--- config.mk ---
export PLATFORM = ihp-sg13g2
export DESIGN_NAME = pipe_regfile_scoreboard_flat
export DESIGN_NICKNAME = d
export VERILOG_FILES = /design/src/rtl/pipe_regfile_scoreboard_if.sv /design/src/rtl/pipe_regfile_scoreboard.sv /design/src/flat_wrapper.sv
export SDC_FILE = /design/constraint.sdc
export NUM_CORES = 2
export LEC_CHECK = 0
export BUFFER_PORTS_ARGS = -buffer_cell sg13g2_buf_1
export CAP_MARGIN = 40
export CORE_ASPECT_RATIO = 1.4
export CORE_MARGIN = 20
export CORE_UTILIZATION = 46
export CTS_BUF_LIST = sg13g2_buf_8
export CTS_CLUSTER_DIAMETER = 60
export DETAILED_ROUTE_END_ITERATION = 6
export HOLD_SLACK_MARGIN = 0.05
export PLACE_DENSITY = 0.73
export SYNTH_ARGS = -nofsm -noshare
export SYNTH_HDL_FRONTEND = slang
export SYNTH_SLANG_ARGS = --single-unit
--- constraint.sdc ---
create_clock -name clock -period 2.6 [get_ports clock]
set_input_delay 0.52 -clock clock [delete_from_list [all_inputs] [get_ports clock]]
set_output_delay 0.52 -clock clock [all_outputs]
set_load 0.02 [all_outputs]
--- src/rtl/pipe_regfile_scoreboard_if.sv ---
// Bundle between the decode/write-back stages and the register file scoreboard.
//   rd_addr/rd_data/rd_busy : NUM_RD packed read ports (port i at [i*W +: W])
//   wr_en/wr_addr/wr_data   : write-back port, also retires one pending producer
//   iss_valid/iss_addr      : decode registers a new producer; iss_ready accepts it
//   flush                   : drop every pending producer
//   any_busy                : some register still has a pending producer
// master = pipeline side, slave = register file.
interface pipe_regfile_scoreboard_if #(
  parameter int unsigned DATA_W = 32,
  parameter int unsigned ADDR_W = 5,
  parameter int unsigned NUM_RD = 2
);
  logic [NUM_RD*ADDR_W-1:0] rd_addr;
  logic [NUM_RD*DATA_W-1:0] rd_data;
  logic [NUM_RD-1:0]        rd_busy;
  logic                     wr_en;
  logic [ADDR_W-1:0]        wr_addr;
  logic [DATA_W-1:0]        wr_data;
  logic                     iss_valid;
  logic [ADDR_W-1:0]        iss_addr;
  logic                     iss_ready;
  logic                     flush;
  logic                     any_busy;

  modport master (
    output rd_addr, wr_en, wr_addr, wr_data, iss_valid, iss_addr, flush,
    input  rd_data, rd_busy, iss_ready, any_busy
  );

  modport slave (
    input  rd_addr, wr_en, wr_addr, wr_data, iss_valid, iss_addr, flush,
    output rd_data, rd_busy, iss_ready, any_busy
  );
endinterface

--- src/rtl/pipe_regfile_scoreboard.sv ---
// GPR file with r0 hardwired to zero, same-cycle write-to-read bypass and a
// per-register pending-write counter used for load-use stall detection.
// Ports:
//   clock : rising-edge clock
//   reset : synchronous active-high reset (clears registers and counters)
//   bus   : slave side of pipe_regfile_scoreboard_if (read, write-back, issue, flush)
module pipe_regfile_scoreboard #(
  parameter int unsigned DATA_W   = 32,
  parameter int unsigned ADDR_W   = 5,
  parameter int unsigned NUM_RD   = 2,
  parameter int unsigned MAX_PEND = 3
) (
  input logic                      clock,
  input logic                      reset,
  pipe_regfile_scoreboard_if.slave bus
);
  localparam int unsigned NumRegs = 2 ** ADDR_W;
  localparam int unsigned CNT_W   = $clog2(MAX_PEND + 1);
  localparam logic [CNT_W-1:0] MaxPendC = CNT_W'(MAX_PEND);
  localparam logic [CNT_W-1:0] OneC     = CNT_W'(1);

  logic [DATA_W-1:0] regs_q [NumRegs];
  logic [CNT_W-1:0]  cnt_q  [NumRegs];
  logic [CNT_W-1:0]  cnt_d  [NumRegs];

  logic [NUM_RD*DATA_W-1:0] rd_data;
  logic [NUM_RD-1:0]        rd_busy;
  logic                     iss_ready;
  logic                     iss_fire;
  logic                     any_busy;

  // Issue acceptance: a full counter still accepts if write-back frees a slot this cycle.
  logic [CNT_W-1:0] iss_cnt;
  logic             iss_wr_hit;
  assign iss_cnt    = cnt_q[bus.iss_addr];
  assign iss_wr_hit = bus.wr_en && (bus.wr_addr == bus.iss_addr);
  assign iss_ready  = reset || (bus.iss_addr == '0) || (iss_cnt < MaxPendC) ||
                      (iss_wr_hit && (iss_cnt != '0));
  assign iss_fire   = bus.iss_valid && iss_ready && !reset;

  // Scoreboard next state; r0 is never counted.
  always_comb begin
    cnt_d[0] = '0;
    for (int unsigned r = 1; r < NumRegs; r++) begin
      logic inc;
      logic dec;
      inc = iss_fire && (bus.iss_addr == ADDR_W'(r));
      dec = bus.wr_en && (bus.wr_addr == ADDR_W'(r)) && (cnt_q[r] != '0);
      cnt_d[r] = cnt_q[r];
      if (bus.flush) begin
        cnt_d[r] = '0;
      end else if (inc && !dec) begin
        cnt_d[r] = cnt_q[r] + OneC;
      end else if (dec && !inc) begin
        cnt_d[r] = cnt_q[r] - OneC;
      end
    end
  end

  always_ff @(posedge clock) begin
    if (reset) begin
      for (int unsigned r = 0; r < NumRegs; r++) begin
        regs_q[r] <= '0;
        cnt_q[r]  <= '0;
      end
    end else begin
      if (bus.wr_en && (bus.wr_addr != '0)) begin
        regs_q[bus.wr_addr] <= bus.wr_data;
      end
      for (int unsigned r = 0; r < NumRegs; r++) begin
        cnt_q[r] <= cnt_d[r];
      end
    end
  end

  // Read ports: outputs are forced quiet while reset is held so nothing bypasses.
  for (genvar i = 0; i < NUM_RD; i++) begin : g_rd
    logic [ADDR_W-1:0] addr;
    logic [CNT_W-1:0]  cnt;
    logic              wr_hit;
    assign addr   = bus.rd_addr[i*ADDR_W +: ADDR_W];
    assign cnt    = cnt_q[addr];
    assign wr_hit = bus.wr_en && (bus.wr_addr == addr);

    assign rd_data[i*DATA_W +: DATA_W] = (reset || addr == '0) ? '0 :
                                         wr_hit                ? bus.wr_data :
                                                                 regs_q[addr];
    // The last outstanding producer retiring this cycle releases the reader immediately.
    assign rd_busy[i] = !reset && (addr != '0) && (cnt != '0) && !(wr_hit && cnt == OneC);
  end

  always_comb begin
    any_busy = 1'b0;
    for (int unsigned r = 1; r < NumRegs; r++) begin
      any_busy = any_busy | (cnt_q[r] != '0);
    end
    any_busy = any_busy && !reset;
  end

  assign bus.rd_data   = rd_data;
  assign bus.rd_busy   = rd_busy;
  assign bus.iss_ready = iss_ready;
  assign bus.any_busy  = any_busy;
endmodule
--- src/flat_wrapper.sv ---
// flat-port wrapper written by rule: the top's interface ports become plain ports
module pipe_regfile_scoreboard_flat 
#(
  parameter int unsigned DATA_W   = 32,
  parameter int unsigned ADDR_W   = 5,
  parameter int unsigned NUM_RD   = 2,
  parameter int unsigned MAX_PEND = 3
)
  (clock, reset, bus_rd_addr, bus_wr_en, bus_wr_addr, bus_wr_data, bus_iss_valid, bus_iss_addr, bus_flush, bus_rd_data, bus_rd_busy, bus_iss_ready, bus_any_busy);
  pipe_regfile_scoreboard_if #(.DATA_W(DATA_W), .ADDR_W(ADDR_W), .NUM_RD(NUM_RD)) bus_i ();
  input logic clock;
  input logic reset;
  input wire logic [$bits(bus_i.rd_addr)-1:0] bus_rd_addr;
  input wire logic [$bits(bus_i.wr_en)-1:0] bus_wr_en;
  input wire logic [$bits(bus_i.wr_addr)-1:0] bus_wr_addr;
  input wire logic [$bits(bus_i.wr_data)-1:0] bus_wr_data;
  input wire logic [$bits(bus_i.iss_valid)-1:0] bus_iss_valid;
  input wire logic [$bits(bus_i.iss_addr)-1:0] bus_iss_addr;
  input wire logic [$bits(bus_i.flush)-1:0] bus_flush;
  output wire logic [$bits(bus_i.rd_data)-1:0] bus_rd_data;
  output wire logic [$bits(bus_i.rd_busy)-1:0] bus_rd_busy;
  output wire logic [$bits(bus_i.iss_ready)-1:0] bus_iss_ready;
  output wire logic [$bits(bus_i.any_busy)-1:0] bus_any_busy;
  assign bus_i.rd_addr = bus_rd_addr;
  assign bus_i.wr_en = bus_wr_en;
  assign bus_i.wr_addr = bus_wr_addr;
  assign bus_i.wr_data = bus_wr_data;
  assign bus_i.iss_valid = bus_iss_valid;
  assign bus_i.iss_addr = bus_iss_addr;
  assign bus_i.flush = bus_flush;
  assign bus_rd_data = bus_i.rd_data;
  assign bus_rd_busy = bus_i.rd_busy;
  assign bus_iss_ready = bus_i.iss_ready;
  assign bus_any_busy = bus_i.any_busy;
  pipe_regfile_scoreboard #(.DATA_W(DATA_W), .ADDR_W(ADDR_W), .NUM_RD(NUM_RD), .MAX_PEND(MAX_PEND)) u_core (.clock(clock), .reset(reset), .bus(bus_i));
endmodule
==> run_results.csv <==
group,metric,value,unit
run_status,status,"finished with violations",
run_status,violations,"fanout limit",
finish,area.growth.synth_to_final,17.9,%
worst_setup_path,crit_chain,"buf_16 > buf_16 > buf_1 > buf_2 > buf_1 > mux4_1 > o21ai_1 > o21ai_1 > a22oi_1 > a21oi_2 > buf_1",
placement,place_hpwl,256000,µm
placement,port_buffers,124,
clock_tree,numClockSinks,1054,
hold_path,worstHoldPathType,"in -> reg",
worst_setup_path,cp_top_family,"buffers and inverters",
sta,drv_fanout,1,
finish,layout-drive-gt1-share,9.83,%
clock_tree,cts_root_buf,"buf_8",
drt,firstDrtPassIters,5,
grt,grt_pass1_vias,56100,
drt,routed_wl,330000,µm
floorplanning,dieArea,300000,µm²
floorplanning,rows,158,
worst_setup_path,cp_slowest_cell,"mux4_1",
grt,antenna_found_initial,9,
drt,ant_nets,0,
grt,grt_overflow,0,
worst_setup_path,setup.worst_path.start_class,"input pin",
floorplanning,nWellTaps,0,
logic_synthesis,syn_area,118000,µm²
worst_setup_path,critPathMaxFanout,8,
floorplanning,start_util,46.3,%
grt,grt_usage,13.7,%
worst_setup_path,crit_path_frequent_cell,"buf_1",
finish,final_cell_mix,"nand2_1 (1494), tiehi (1054), dfrbpq_1 (1053)",
logic_synthesis,yosys.cell_types.count,40,
sta,max_slew_margin,62.9,%
finish,nNetsFinal,8798,
pwr,peakVddDrop,14.9,mV
sta,fin_crit_sh,98.3,%
logic_synthesis,synth_seq_area_share,43.6,%
clock_tree,clock_latency,0.49,ns
finish,antenna_cells,0,
worst_setup_path,path_class,"in -> out",
floorplanning,coreArea,256000,µm²
drt,drt_iter0_drc,5608,
sta,worst_slew_pin_slew,0.931,ns
clock_tree,htree_levels,5,
sta,whs,0.265,ns
pwr,leakagePower,8070,nW
run,maxCapViolations,0,
clock_tree,clock_path_buffers,4,
worst_setup_path,worstPathArrival,2.04,ns
logic_synthesis,synth_cells,6883,
clock_tree,cts_tree,"built",
sta,fmax,0.391,GHz
worst_setup_path,cp.required,2.08,ns
sta,slew_viol_final,0,
sta,rsz0062_at_grt,"yes",
drt,viasPerCell,6.88,
finish,final_common_cell,"nand2_1",
sta,setup_viol,0,
logic_synthesis,ys_ff_latch,1054,
logic_synthesis,synth_area_per_cell,17.2,µm²
worst_setup_path,crit_buf_inv,6,
clock_tree,cts_buffers,189,
drt,drc,0,
drt,wire_per_inst,37.6,µm
drt,vias,60400,
sta,fin_crit,2.56,ns
floorplanning,io_pins,125,
sta,finalHoldViolations,0,
pwr,power,35.9,mW
logic_synthesis,yosysWarnings,1,
pwr,pwr_density_cell,257,nW/µm²
sta,worst_clock_skew,0.0125,ns
floorplanning,dieHeight,640,µm
worst_setup_path,setup.worst_path.end_class,"primary output",
grt,grt_max_degree,17,
clock_tree,path_clk_slew,0.04,ns
floorplanning,dieWidth,469,µm
grt,grt_pass1_wl,469000,µm
placement,gp_congestion,0.527,
worst_setup_path,cp_slowest_stage_delay,0.30,ns
## sequential cells by signal, summed over array words and instances (netlist names)
name and count:
u_core.regs_q 992, u_core.cnt_q 62
## timing repair
item | 4_1_cts | 5_1_grt
cloned | 0 | 0
endpoints found under the setup margin | 37 | 59
pin swaps | 26 | 51
gates resized for setup | 87 | 106
hold buffers | 0 | 0
setup buffers | 21 | 21
hold endpoints to repair | 0 | 0
## stage by stage
stage	cell area, µm²	std cells	utilization [%]	setup slack, ns	TNS, ns
2_1_floorplan	126000	7936	-	0.350	0
3_3_place_gp	133000	8510	51.9	-0.270	-4.24
3_5_place_dp	133000	8513	51.9	-0.396	-8.61
4_1_cts	139000	8762	54.2	-0.0166	-0.0366
5_1_grt	140000	8779	54.5	-0.0325	-0.260
6_report	140000	8779	54.5	0.0435	0
## final timing paths
path                                                          start                                   to  slack [ns]  cells after the start
worst min register to register  u_core.regs_q[24][10]$_SDFFCE_PN0P_  u_core.regs_q[24][10]$_SDFFCE_PN0P_        0.31                      2
worst min-delay path                                bus_wr_data[24]  u_core.regs_q[15][24]$_SDFFCE_PN0P_        0.26                      3
worst max register to register     u_core.cnt_q[11][0]$_SDFFE_PP0P_     u_core.cnt_q[10][0]$_SDFFE_PP0P_        0.90                      8
worst max-delay path                                 bus_rd_addr[2]                      bus_rd_data[26]        0.04                     11
## kinds of logic (layout without fill, tap and decap cells)
kind of cell / count (synthesis) / in the layout / synth area share, %
compound gates: 1576 / 1576 / 12.6
xor+xnor: 46 / 46 / 0.564
buf+inv: 915 / 1758 / 6.92
flops: 1054 / 1054 / 43.6
mux: 658 / 658 / 18.4
other cells: 1 / 1054 / 0.00613
simple gates: 2633 / 2633 / 18.0
## final cells by class
| class | instances | area [µm²] |
|---|---|---|
| Fill cell | 13700 | 116000 |
| Multi-Input combinational cell | 4913 | 58800 |
| Sequential cell | 1054 | 51600 |
| Timing Repair Buffer | 1450 | 16100 |
| Tie cell | 1054 | 7650 |
| Clock buffer | 204 | 4810 |
| Inverter | 79 | 441 |
| Clock inverter | 25 | 200 |
## power by group
part	total, mW	internal (mW)	switching [mW]
Clock	10.5	5.84	4.65
Sequential	22.1	22.1	0.0615
Combinational	3.28	1.66	1.63
## worst reg2reg max path: cells and delay by family (launching register included)
kind / cells / stage delay (ns)
AND/OR/NAND/NOR: 4 / 0.45
AO/OA/AOI/OAI: 1 / 0.33
flip-flops: 1 / 0.27
buffers and inverters: 1 / 0.26
multiplexers: 1 / 0.14
XOR/XNOR: 1 / 0.13
## layer usage
| metal | up-vias | global-route usage [%] | wire, µm |
|---|---|---|---|
| Metal5 | - | 0.0963 | 1440 |
| Metal4 | 109 | 1.51 | 32600 |
| Metal3 | 3600 | 20.7 | 139000 |
| Metal2 | 28700 | 34.0 | 157000 |
| Metal1 | 28000 | - | - |
## cells in the mapped netlist, drive strengths merged
master	count	share of area (%)
a21oi	603	4.6
a22oi	66	0.60
nand3	31	0.24
nand2	1495	9.2
xor2	29	0.36
nand2b	648	5.0
a21o	10	0.11
nor2	137	0.85
mux4	492	16
or3	4	0.043
xnor2	17	0.21
nand3b	3	0.032
mux2	166	2.5
tiehi	1	0.0061
or2	23	0.18
a221oi	76	0.93
and3	4	0.043
nor3	64	0.51
nand4	13	0.12
nor4	44	0.51
nor2b	75	0.58
buf	836	6.5
inv	79	0.37
and2	82	0.63
or4	4	0.049
o21ai	821	6.3
and4	6	0.074
dfrbpq	1054	44
(Power assumes the default switching activity.)
